$ cat src/rtl/instr_dispatch.sv
// Group dispatch FIFO between issue and instr_commit: buffers IW-wide instruction
// groups and hands the head group to the ROB. Optional same-cycle bypass: DISPATCH_BYPASS_EN.
`ifndef ISSUE_WIDTH
`define ISSUE_WIDTH 2
`endif

package dispatch_pkg;
  typedef logic [3:0] rob_idx_t;

  typedef struct packed {
    logic        valid;
    logic [15:0] opcode;
    rob_idx_t    rob_idx;
  } issued_instr_t;
endpackage

module instr_dispatch
  import dispatch_pkg::*;
#(
  parameter int DEPTH = 4,
  parameter int IW    = `ISSUE_WIDTH
) (
  input  logic                      i_clk,
  input  logic                      i_rst,
  input  logic                      i_flush,
  input  logic                      i_valid,
  input  issued_instr_t [IW-1:0]    i_instrs,
  output logic                      o_ready,
  input  logic                      i_rob_avail,
  input  rob_idx_t [IW-1:0]         i_rob_idx,
  output logic                      o_enqueue,
  output issued_instr_t [IW-1:0]    o_instrs,
  output logic [$clog2(DEPTH):0]    o_count
);

  localparam int PW = $clog2(DEPTH);
  localparam int CW = PW + 1;

  logic [PW-1:0] wr_ptr;
  logic [PW-1:0] rd_ptr;
  logic [CW-1:0] count;

  issued_instr_t [IW-1:0] mem [DEPTH];
  issued_instr_t [IW-1:0] head;

  logic empty;
  logic bypass;
  logic head_valid;
  logic push;
  logic pop;

  always_comb begin
    empty = (count == '0);
`ifdef DISPATCH_BYPASS_EN
    // An empty FIFO with a ready ROB hands the incoming group straight through.
    bypass = empty & i_valid & i_rob_avail & ~i_flush;
`else
    bypass = 1'b0;
`endif
    // Ready looks only at registered occupancy, so a pop cannot free a slot early.
    o_ready    = (count < CW'(DEPTH)) & ~i_flush;
    push       = i_valid & o_ready & ~bypass;
    head_valid = ~empty | bypass;
    o_enqueue  = head_valid & i_rob_avail & ~i_flush;
    pop        = o_enqueue & ~bypass;
    head       = bypass ? i_instrs : mem[rd_ptr];
    o_instrs   = head;
    for (int k = 0; k < IW; k++) begin
      o_instrs[k].rob_idx = i_rob_idx[k];
    end
  end

  always_ff @(posedge i_clk or posedge i_rst) begin
    if (i_rst) begin
      wr_ptr <= '0;
      rd_ptr <= '0;
      count  <= '0;
    end else if (i_flush) begin
      wr_ptr <= '0;
      rd_ptr <= '0;
      count  <= '0;
    end else begin
      if (push) wr_ptr <= wr_ptr + 1'b1;
      if (pop)  rd_ptr <= rd_ptr + 1'b1;
      count <= count + CW'(push) - CW'(pop);
    end
  end

  // Payload storage is never reset; occupancy alone decides what is live.
  always_ff @(posedge i_clk) begin
    if (push) mem[wr_ptr] <= i_instrs;
  end

  assign o_count = count;

endmodule

$ cat config.mk
export PLATFORM = asap7
export DESIGN_NAME = instr_dispatch
export DESIGN_NICKNAME = d
export VERILOG_FILES = /design/src/rtl/instr_dispatch.sv
export SDC_FILE = /design/constraint.sdc
export NUM_CORES = 1
export LEC_CHECK = 0
export BUFFER_PORTS_ARGS = -buffer_cell BUFx4_ASAP7_75t_R
export CAP_MARGIN = 25
export CORE_UTILIZATION = 29
export CORNER = TC
export CTS_BUF_LIST = BUFx16f_ASAP7_75t_R
export DETAILED_ROUTE_END_ITERATION = 8
export GPL_TIMING_DRIVEN = 0
export PLACE_DENSITY = 0.52
export SETUP_SLACK_MARGIN = 15.0
export SLEW_MARGIN = 0
export SYNTH_ARGS = -nofsm -noshare
export SYNTH_HDL_FRONTEND = slang
export SYNTH_SLANG_ARGS = --single-unit
export TNS_END_PERCENT = 30
$ cat constraint.sdc
# times in ps, capacitances in fF
create_clock -name i_clk -period 290 [get_ports i_clk]
set_input_delay 14.5 -clock i_clk [delete_from_list [all_inputs] [get_ports i_clk]]
set_output_delay 14.5 -clock i_clk [all_outputs]
set_load 0.5 [all_outputs]
Word-level counts from Yosys, hierarchy flattened
Memory sizes are Yosys's and may differ from the RTL's.
Index checks and enable logic that the tools add are counted.
{"block": "totals", "reg_bits": 7, "ramBits": 168, "mem_count": 1, "output_inout_bits": 47, "input_bits": 55}
{"block": "op_classes", "n_mux": 7, "addsub": 4, "n_reduce_logical": 3, "bitwise_logic": 6, "order_cmp": 1}
{"name": "mem", "words": 4, "word_bits": 42, "rd": 1, "rd_clocked_by_memory_dff": 0, "write_ports": 1, "line": "43", "rtl": "issued_instr_t [IW-1:0] mem [DEPTH];"}
{"cell": "$mux 2", "n": 4}
{"cell": "$add 2x1->2 const B", "n": 2}
{"cell": "$and 1x1->1", "n": 4}
{"cell": "$reduce_bool 2->1", "n": 2}
{"cell": "$add 3x1->3", "n": 1}
{"cell": "$logic_not 3->1", "n": 1}
{"cell": "$lt 3x3->1 const B", "n": 1}
{"cell": "$mux 3", "n": 1}
{"cell": "$sub 3x1->3", "n": 1}
{"cell": "$mux 1", "n": 2}
{"cell": "$not 1->1", "n": 2}

Logic depth before layout (Yosys ltp)
Gate-level depths: netlist of the first run.
{"block": "depth", "depth_word": 6, "ltp_mapped": 8, "depth_no_buf": 7}

Worst setup path after synthesis of the first run
Ideal clock, no wire load.
{"block": "synth_path", "kind": "reg-to-reg", "from": "reg count[2], in the netlist o_count[2]", "to": "reg count[2], in the netlist o_count[2]", "slack_ps": 21.0, "required_ps": 271.3, "period_less_slack_ps": 269.0, "stages_incl_launch_ff": 9, "t_arrival_ps": 250.3, "path_cell_list": "DFFASRHQNx1 BUFx6f AND3x1 OR3x2 NOR2x1 OAI21x1 FAx1 MAJx2 AND2x2"}
{"block": "synth_via", "elab_chain_cells": 6}
{"item": "start: declaration", "line": "41", "rtl": "logic [CW-1:0] count;"}
{"item": "start signal: assignment", "line": "85", "rtl": "count <= count + CW'(push) - CW'(pop);"}
{"item": "$lt 3x3->1 / $logic_not 3->1 (equally long branches)", "line": "61, 53"}
{"item": "$and 1x1->1 / $not 1->1 (equally long branches)", "line": "61, 63"}
{"item": "$and 1x1->1 (on tied branches)", "line": "62, 64"}
{"item": "$add 3x1->3 / $and 1x1->1 (equally long branches)", "line": "85, 64"}
{"item": "$sub 3x1->3 (*)", "line": "85"}
{"item": "$mux 3 (*)", "line": "78", "rtl": "end else if (i_flush) begin"}
Every way passes the cells marked *; elsewhere a longest branch is shown, timed or not.
A chain may end at the register's enable or synchronous reset.

==> results by stage, run 1 <==
Clock network:
- In this run the deepest clock path goes through 2 buffers.
- The count of H-tree levels built during CTS is 4.
- Clock tree synthesis found a total of 143 sinks.
- The number of clock buffers inserted by TritonCTS is 17.
- The cell at the root of the clock tree is BUFx16f.
- The latest clock arrival within the worst-skew pair is 68 ps.
- After clock tree synthesis, the clock-pin slew on the worst setup and hold paths is 14 ps.
- TritonCTS built the clock tree.

Job:
- The max-capacitance violation count is 0.

Floorplanning:
- The count of boundary I/O pins is roughly 100.
- From bottom edge to top edge, the die measures around 20 um.
- The initial utilization of the core area, before any placement, comes to 0.295.
- The die width is 20.1 um.
- The region available for standard cell placement spans 322 um^2.
- Row generation in the floorplan step produced 66 rows.
- The floorplan step defined a die boundary enclosing around 400 um^2.

Detailed routing:
- The via total after detailed routing is a little under 7000.
- The count of nets left with antenna violations once routing finished came out at 0.
- Using the TritonRoute via totals, the vias-per-cell ratio works out to 6.51.
- After detailed routing, the average wire length per cell comes to 2.21 um.
- The violation count after the first detailed-routing iteration is ~130.
- The routed wire length is 2320 um.
- The number of detailed-routing iterations run before antenna repair is 2.
- The routed length on M4 is 125 um.
- The post-detailed-route DRC marker count is 0.
- In the final routing, the length of wire on M2 measures just over 1000 um.
- Wire segments on M3 add up to ~1100 um in the final route.

Setup path:
- The cell that appears most often on the critical path is BUFx12f.
- The maximum fanout along the worst path is 10.
- The launching element type of the critical path is a flop.
- The top cell family by delay on the critical path is buffers and inverters.
- The number of buffers and inverters on the critical path is 5.
- Walking the worst path, the cells encountered are BUFx6f, BUFx12f, INVx11, BUFx12f, OAI21x1, AO21x1, BUFx4.
- The worst setup path is captured at an output port.
- The data required time at the worst endpoint is 276 ps.
- The slowest cell on the critical path is DFFASRHQNx1.
- Data on the critical path arrives at its endpoint at 284 ps.
- In this design, the stage delay of the slowest critical-path cell is between 60 and 70 ps.
- The critical path in this run is classified as reg -> out.

Yosys:
- The number of storage elements in the synthesis netlist is 143.
- AO21x1 is the most common cell in the netlist.
- The library cell with the largest summed area after synthesis is DFFHQNx1.
- The commonest cells after synthesis are AO21x1, NOR2x1, DFFHQNx1.
- After synthesis, the share of flip-flops with an asynchronous set or reset is 0.0490.
- The cell area that synthesis handed to floorplanning was about 95 um^2.
- Synthesis instantiated 27 different standard cells from the library.
- In this run the mean area of a mapped cell was 0.132 um^2.
- The fraction of synthesized cell area taken by the top area cell type is 0.416.
- The count of synthesis-stage warnings from yosys is 1.
- In the synthesized netlist the dominant register cell turns out to be DFFHQNx1.
- In the synthesized netlist, the number of instances is 721.
- The share of the Yosys chip area taken by registers is 0.444.
- By area the synthesized netlist is led by DFFHQNx1, AO21x1, NOR2x1.

Power and ir drop:
- The design draws 3.63 mW.
- The peak ir drop on the vdd network is 7.19 mV.
- The ratio of total power to cell area is 29300 nW/um^2.
- The leakage component of the power is between 100 and 150 nW.

STA:
- The number of slew-limit violations in the final report came to 0.
- Of the available clock period, the critical path in the final layout requires 1.03.
- Setup repair after global routing could not meet its margin everywhere.
- Setup violations remaining at the end of the flow were counted as 34.
- At the pin with the least slew margin, the transition time is 58.0 ps.
- The number of hold violations in the final report came to 0.
- The setup skew after layout is around 14 ps.
- For this run, the top clock speed supported by timing is 3.35 GHz.
- On the final layout, the worst hold slack is 1.08 ps.
- After layout, the worst setup slack is -8.41 ps.
- The relative max-transition margin is 0.819.
- The routed design could run at a clock period as short as ~300 ps.

Status:
- The flow ran to the end, but the final reports show violations.
- The checks that failed: setup timing.

Global routing:
- Entering global routing, the biggest net connects 17 pins.
- The via count of the first global-routing pass came to 6412.
- The global-route wire length before repair is roughly 3500 um.
- For this run the aggregate overflow at the end of global routing stands at 0.
- In the global route stage, overall resource usage came out at 0.0703.

Final layout:
- The number of nets at the end of the flow is 962.
- The count of fill cells added during filler insertion is 1600.
- The area growth from synthesis to layout is 30.3%.
- In the final layout, the share of cells above drive strength 1 is 0.398.
- The final antenna diode count is 0.

Placed design:
- The number of buffer cells added on primary ports is 85.
- The pre-CTS worst setup slack is between 2 and 3 ps.
- The last weighted congestion value of the routability-driven placer is 0.530.
- Detailed placement ended at an HPWL of about 1500 um.

Hold path:
- The worst min-delay path category is in -> reg.
==> registers in the layout, summed over array words and instances (netlist names) <==
register  flops
mem         136
o_count       3
rd_ptr        2
wr_ptr        2
==> cell usage in the layout (no fill, tap or decap), types with 21 or more instances in the layout <==
cell type	netlist	routed
AO21x1	147	147
AO21x2	24	24
BUFx16f	0	21
BUFx2	28	82
BUFx3	20	26
BUFx4	0	56
BUFx4f	0	34
DFFHQNx1	136	136
INVx1	43	44
NAND2x1	35	35
NOR2x1	137	136
OA211x2	34	34
OAI21x1	34	34
OR2x2	33	33
==> what timing repair did <==
action,in CTS,in global routing
pin swaps,10,17
resized for setup,66,17
setup endpoints to repair,35,37
endpoints found under the hold margin,146,10
cloned,0,3
hold buffers,58,7
setup buffers,3,4
==> layout make-up <==
class,count,area (um^2),area share
clock inverters,11,1.05,0.00846
tie cells,7,0.306,0.00247
inverters,47,2.29,0.0185
flip-flops and latches,143,42.3,0.341
clock buffers,21,6.74,0.0543
plain buffers,59,7.57,0.0610
multi-input cells,471,45.0,0.363
repair buffers,160,14.9,0.120
well taps,132,3.85,0.0310
==> through the flow <==
step / utilization / cells / TNS [ps] / area [um^2]
6_report: 0.385 / 1051 / -169 / 124
5_1_grt: 0.385 / 1051 / -407 / 124
2_1_floorplan: - / 727 / 0 / 95.5
4_1_cts: 0.380 / 1037 / -69.3 / 122
3_5_place_dp: 0.335 / 944 / 0 / 108
3_3_place_gp: 0.335 / 944 / 0 / 108
==> per-layer routing <==
metal,track usage,part of all wire
M4,0.0188,0.054
M3,0.134,0.47
M7,0,0
M6,0,0
M2,0.168,0.45
M5,0.0229,0.032
==> cell families after synthesis <==
family	synth area share
xor gates and xnor gates	0.00674
and+or+nand+nor	0.214
AOI/OAI and AO/OA	0.247
buffers and inverters	0.0840
other	0.000459
adders and majority gates	0.00352
DFF	0.444
==> worst min-delay path, stage by stage <==
cell and delay [ps]:
BUFx2 15, BUFx4 26, AO21x1 21
==> power by group <==
group          total (mW)  internal (mW)  switching (mW)
Combinational        1.49          0.906           0.589
Sequential           1.34           1.12           0.221
Clock               0.790          0.508           0.281
==> worst paths after layout <==
check / slack [ps] / depth (start not counted) / to / startpoint
worst max-delay path: -8 / 7 / o_instrs[34] / rd_ptr[0]
worst min-delay path: 1 / 3 / mem[3][15] / i_instrs[15]
worst max register to register: 17 / 8 / o_count[2] / o_count[2]
worst min register to register: 68 / 2 / mem[0][33] / mem[0][33]
max in group asynchronous: 223 / 6 / wr_ptr[1] / i_rst
min in group asynchronous: 13 / 5 / rd_ptr[0] / i_rst
No activity file was read; power rests on OpenSTA's default activity.
==> run 2, diff against run 1 <==
Settings changed: MAX_ROUTING_LAYER set to M5.
==> results by stage, run 2 (same netlist as run 1, synthesis figures left out) <==
Status:
- The run finished, with violations left.
- The final reports fail on setup timing.

Power and ir drop:
- The switching power summed over all nets is approximately 1.1 mW.
- The ratio of total power to cell area is 29300 nW/um^2.
- The total design power is between 3 and 4 mW.
- The clock power share is 0.218.
- The switching fraction of total power is 0.300.
- Of the total power, registers draw 0.372.
- The leakage component of the power is 117 nW.
- The internal power of the cells is 2.53 mW.
- IR analysis of the VDD net gives a maximum drop of ~7.2 mV.
- The combinational cell fraction of total power is 0.410.

Setup path:
- The worst setup path is launched from a flop.
- The maximum fanout along the worst path is 10.
- The worst setup path is of the reg -> out kind.
- The worst register-to-register path begins at o_count[2].
- The minimum setup slack among reg-to-reg paths is 18 ps.
- The arrival time at the worst endpoint is 280 ps.
- The data required time at the worst endpoint is ~280 ps.
- The worst-case reg-to-reg path depth is 8.
- The worst register-to-register path ends at o_count[2].
- The worst setup path is captured at an output port.

Final layout:
- Once layout is complete, the utilization of the core stands at 0.383.
- The final antenna diode count is 0.
- The commonest non-fill, non-tap cell in the layout is AO21x1.
- Compared with the post-synthesis result, the final layout area differs by 29.6%.
- More flip-flops sit in one register than any other, and that register is mem.
- In the final design database the tool counted 956 nets.
- In the final layout, the share of cells above drive strength 1 is 0.394.
- The flip-flop count of the largest register, all copies and words added is 136.
- The top cell types in the final layout, fill and taps aside, are AO21x1, NOR2x1, DFFHQNx1.

STA:
- Across the routed clock network, the largest skew measured is 9.93 ps.
- The relative max-transition margin is 0.820.
- The final setup violation count is 21.
- For the pin with the worst max-slew slack, the measured transition is 57.5 ps.
- The post-layout worst setup margin is -4.42 ps.
- Hold is met by 2.30 ps.
- Of the available clock period, the critical path in the final layout requires 1.02.
- Setup repair after global routing could not meet its margin everywhere.
- Setup total negative slack on the finished layout was measured at -41.0 ps.
- The number of slew-limit violations in the final report is 0.
- The number of hold violations in the final report was 0.
- The final critical-path required period is 294 ps.
- The maximum clock frequency is 3.40 GHz.

Detailed routing:
- The via total after detailed routing is 6733.
- Once detail routing completed, the nets flagged for antenna violations numbered 0.
- For this block, the initial DRC count from the detailed router was 130.
- The routed length per instance is approximately 2.2 um.
- The routed length on M4 is 105 um.
- Detailed routing placed a total of 1070 um of wire on M3.
- In the routed design, unresolved DRC markers number 0.
- The first detailed-routing pass ran for 3 iterations.
- The wire length on M2 is 1050 um.
- The number of vias per cell after detailed routing is 6.44.
- The routed wire length is 2300 um.

Clock network:
- The cell at the root of the clock tree is BUFx16f.
- TritonCTS built the clock tree.
- The number of clock buffers inserted by TritonCTS is 17.
- Clock tree synthesis found a total of roughly 140 sinks.
- The maximum buffer depth of the clock tree is 2.
- The clock-pin slew on the worst setup and hold paths is 14 ps.
- For the worst-skew pair, the clock arrives at the later sink with an insertion delay of roughly 64 ps.
- The count of H-tree levels built during CTS is 4.

Floorplanning:
- The area enclosed by the die boundary is 405 um^2.
- The effective utilization at floorplan is 0.295.
- In this run the standard cell core region covers 322 um^2.
- After floorplanning, the core was divided into 66 placement rows.
- In this run the vertical extent of the chip is 20.1 um.
- In this run the count of I/O pins placed on the die edge is just over 100.
- In this run the horizontal extent of the chip is a little over 20 um.

Placed design:
- The number of buffer cells added on primary ports is 85.
- At the end of routability-driven placement, the weighted congestion stood at 0.564.
- Detailed placement finished with a half-perimeter wire length of between 1500 and 2000 um.

Hold path:
- The worst min-delay path category is in -> reg.
- The startpoint identified for the worst hold timing path is i_instrs[18].
- The endpoint of the worst hold path is mem[3][18].
- The worst hold path was traced through 3 stages.

Global routing:
- The pin count of the biggest net entering global routing is 17.
- In the global route stage, overall resource usage came out at 0.0915.
- The via count of the first global-routing pass is 6396.
- The first global-routing pass estimated approximately 3500 um of wire.
- The total congestion overflow after global routing is 0.

Job:
- The tool flagged a number of max-cap violations equal to 0.
==> run 2: routing by layer <==
layer	part of all wire	GRT usage	vias to the layer above
M3	0.47	0.133	258
M7	0	-	-
M4	0.046	0.0181	72
M5	0.032	0.0223	0
M2	0.46	0.170	3692
M6	0	-	0
M1	-	-	2711
==> run 2: worst max-delay path by stage <==
stage | to | slack [ps] | cells past startpoint | start
after floorplan | o_count[2] | 21 | 8 | o_count[2]
after global placement | o_instrs[19] | 3 | 5 | rd_ptr[1]
after detailed placement | o_instrs[19] | 3 | 5 | rd_ptr[1]
after CTS | o_instrs[33] | -7 | 6 | rd_ptr[0]
after global routing | o_instrs[39] | -15 | 7 | rd_ptr[0]
final | o_instrs[39] | -4 | 7 | rd_ptr[0]
==> run 2: timing repair <==
item                                   CTS  global route
hold buffers                            58             1
endpoints found under the hold margin  146             1
gates cloned                             0             3
pin swaps                                9            15
setup buffers                            3             4
setup endpoints to repair               35            37
resized for setup                       63            13
==> run 2: stage by stage <==
| stage | instances | instance area (um^2) | worst slack, ps |
|---|---|---|---|
| 2_1_floorplan | 727 | 95.5 | 21.0 |
| 3_3_place_gp | 944 | 108 | 3.16 |
| 3_5_place_dp | 944 | 108 | 2.66 |
| 4_1_cts | 1037 | 122 | -7.18 |
| 5_1_grt | 1045 | 123 | -15.4 |
| 6_report | 1045 | 123 | -4.42 |
==> run 2: critical path: stages, from the launching register on <==
cell and delay, ps:
DFFASRHQNx1 60, BUFx6f 27, BUFx12f 24, INVx11 14, BUFx12f 23, OAI21x1 12
AO21x1 23, BUFx4 26
==> run 2: final cells by class <==
class | instances | area [um^2]
Timing Repair Buffer | 154 | 14.3
Buffer | 59 | 7.57
Inverter | 47 | 2.29
Clock buffer | 21 | 6.74
Tap cell | 132 | 3.85
Clock inverter | 11 | 1.05
Sequential cell | 143 | 42.3
Fill cell | 1598 | 199
Tie cell | 7 | 0.306
Multi-Input combinational cell | 471 | 45.0
==> run 2: power by group through the flow <==
stage	sequential (mW)	clock [mW]	combinational [mW]
2_1_floorplan	1.34	0	0.988
3_3_place_gp	1.36	0	1.35
3_5_place_dp	1.36	0	1.35
4_1_cts	1.35	0.795	1.46
5_1_grt	1.36	0.814	1.56
6_report	1.34	0.788	1.48
==> run 3, diff against run 2 <==
Settings changed: HOLD_SLACK_MARGIN set to 10.0.
==> results by stage, run 3 (same netlist as run 1, synthesis figures left out) <==
Status:
- The flow ran to the end, but the final reports show violations.
- The checks that failed: setup timing.

Placed design:
- At the end of routability-driven placement, the weighted congestion stood at 0.564.
- Timing analysis after detailed placement gives a worst setup slack of 2.66 ps.
- In this run the tool buffered the top-level ports with 85 buffer cells.
- The half-perimeter wire length of the detailed placement result is around 1500 um.

Final layout:
- The library cells used most frequently in the layout, excluding fill and tap cells, are AO21x1, NOR2x1, DFFHQNx1.
- The net count of the finished layout is 970.
- Ranked by flip-flop count, first place goes to mem.
- The fraction of layout instances using a drive strength above 1 is 0.403.
- The signed area change from the synthesized netlist to the final layout is 30.6%.
- The number of antenna diodes in the final layout is 0.
- The post-route core utilization is 0.386.
- The register with the most flip-flops in the layout has 136 of them.
- The commonest non-fill, non-tap cell in the layout is AO21x1.

Detailed routing:
- The number of vias per cell after detailed routing is 6.38.
- The number of detailed-routing iterations run before antenna repair is 3.
- Wires add up to approximately 2300 um.
- The routed length per instance is 2.17 um.
- The final route contains approximately 6800 vias.
- The antenna violation net count after detailed routing is 0.
- The detailed router finished its first iteration with 101 violations.
- After detailed routing, the number of remaining DRC violations is 0.

STA:
- Across the routed clock network, the largest skew measured is between 9 and 10 ps.
- Setup violations remaining at the end of the flow were counted as 20.
- The final critical-path required period is 295 ps.
- The final setup TNS is -39.3 ps.
- In the finished design, the share of the clock period the worst path needs comes to 1.02.
- Setup repair after global routing could not meet its margin everywhere.
- After layout, the worst setup slack is -4.64 ps.
- The relative max-transition margin is 0.820.
- The number of slew-limit violations in the final report was 0.
- The maximum clock frequency is 3.39 GHz.
- The number of hold violations in the final report is 0.
- The measured slew at the worst slew-check pin is 57.5 ps.

Floorplanning:
- The placeable core area is about 320 um^2.
- The die covers just over 400 um^2.
- From bottom edge to top edge, the die measures 20.1 um.
- The count of boundary I/O pins is 102.
- From left edge to right edge, the die measures 20.1 um.
- For this configuration, the core starts out at a cell density of 0.295.
- In this run the core area contains between 60 and 70 standard-cell rows.

Clock network:
- The number of sinks driven by the clock tree is roughly 140.
- The number of clock buffers inserted by TritonCTS is 17.
- The maximum buffer depth of the clock tree is 2.
- The cell at the root of the clock tree is BUFx16f.
- The H-tree was split into 4 levels.
- At the later pin of the worst-skew pair, clock insertion delay measures 64 ps.
- TritonCTS built the clock tree.
- The clock-pin slew on the worst setup and hold paths is 14 ps.

Setup path:
- STA puts the critical path data required time at approximately 280 ps.
- The minimum setup slack among reg-to-reg paths is 18 ps.
- In this run the critical register-to-register path is captured at o_count[2].
- The arrival time at the worst endpoint is 280 ps.
- Following the worst setup path forward leads to its endpoint at o_instrs[39].
- In this run the worst setup path begins at rd_ptr[0].
- The worst register-to-register path begins at o_count[2].
- The critical path is of the reg -> out type.
- STA classifies the critical path endpoint as an output port.
- Along the worst path, the maximum fanout reaches 10.
- The launching element type of the critical path is a flop.
- Counting cells, the worst reg-to-reg path comes to 8.

Global routing:
- The total congestion overflow after global routing is 0.
- The global router's overall resource usage is 0.0914.
- The via count of the first global-routing pass is 6455.
- The first global-routing pass estimated 3470 um of wire.
- The pin count of the biggest net entering global routing is 17.

Power and ir drop:
- Summed over all cells, the static leakage comes to around 120 nW.
- The worst-case IR drop observed on VDD is around 7.2 mV.
- The ratio of total power to cell area is 29100 nW/um^2.

Hold path:
- The worst min-delay path category is in -> reg.

Job:
- The max-capacitance violation count is 0.
[run 3: cell count changes in the layout (fill, tap and decap cells not counted), sizes merged]
cell  change
BUF      +14
[run 3: worst max-delay path: stages (launching register included)]
cell	delay, ps
DFFASRHQNx1	60
BUFx6f	27
BUFx12f	24
INVx11	14
BUFx12f	23
OAI21x1	12
AO21x1	23
BUFx4	26
[run 3: metrics by stage]
step                      cells  hold WS (ps)  power, mW  instance area, um^2
after floorplan             727          8.08       2.33                 95.5
after global placement      944          38.6       2.71                  108
after detailed placement    944          38.7       2.71                  108
after CTS                  1052          10.4       3.61                  123
after global routing       1059          13.2       3.74                  124
final                      1059          15.3       3.62                  124
[run 3: power by group]
part | internal (mW) | switching (mW)
clock | 0.508 | 0.280
sequential | 1.12 | 0.221
combinational | 0.902 | 0.582
[run 3: worst min-delay path by stage]
stage / startpoint / to / slack, ps / cells after the start
final: i_instrs[33] / mem[0][33] / 15 / 5
after global routing: i_instrs[33] / mem[0][33] / 13 / 5
after CTS: i_instrs[33] / mem[0][33] / 10 / 5
after global placement: i_rst / o_count[1] / 39 / 2
after floorplan: i_rst / o_count[0] / 8 / 1
after detailed placement: i_rst / o_count[1] / 39 / 2
[run 3: routing by layer]
layer / GRT usage / wire length [um] / vias up
M7: - / 0 / -
M6: - / 0 / 0
M5: 0.0219 / 72 / 0
M4: 0.0183 / 100 / 69
M3: 0.133 / 1070 / 256
M2: 0.170 / 1050 / 3693
M1: - / - / 2739
[run 3: repair_timing]
item	CTS	global route
hold endpoints to repair	149	0
hold buffers	73	0
cloned	0	3
pin swaps	9	15
endpoints found under the setup margin	35	37
setup buffers	3	4
resized for setup	63	13
[run 3: layout make-up]
cell class	count	area, um^2
fill	1607	198
multi-input combinational	471	45.0
sequential	143	42.3
timing repair buffer	168	15.3
buffer	59	7.57
clock buffer	21	6.74
tap	132	3.85
inverter	47	2.29
clock inverter	11	1.05
tie	7	0.306
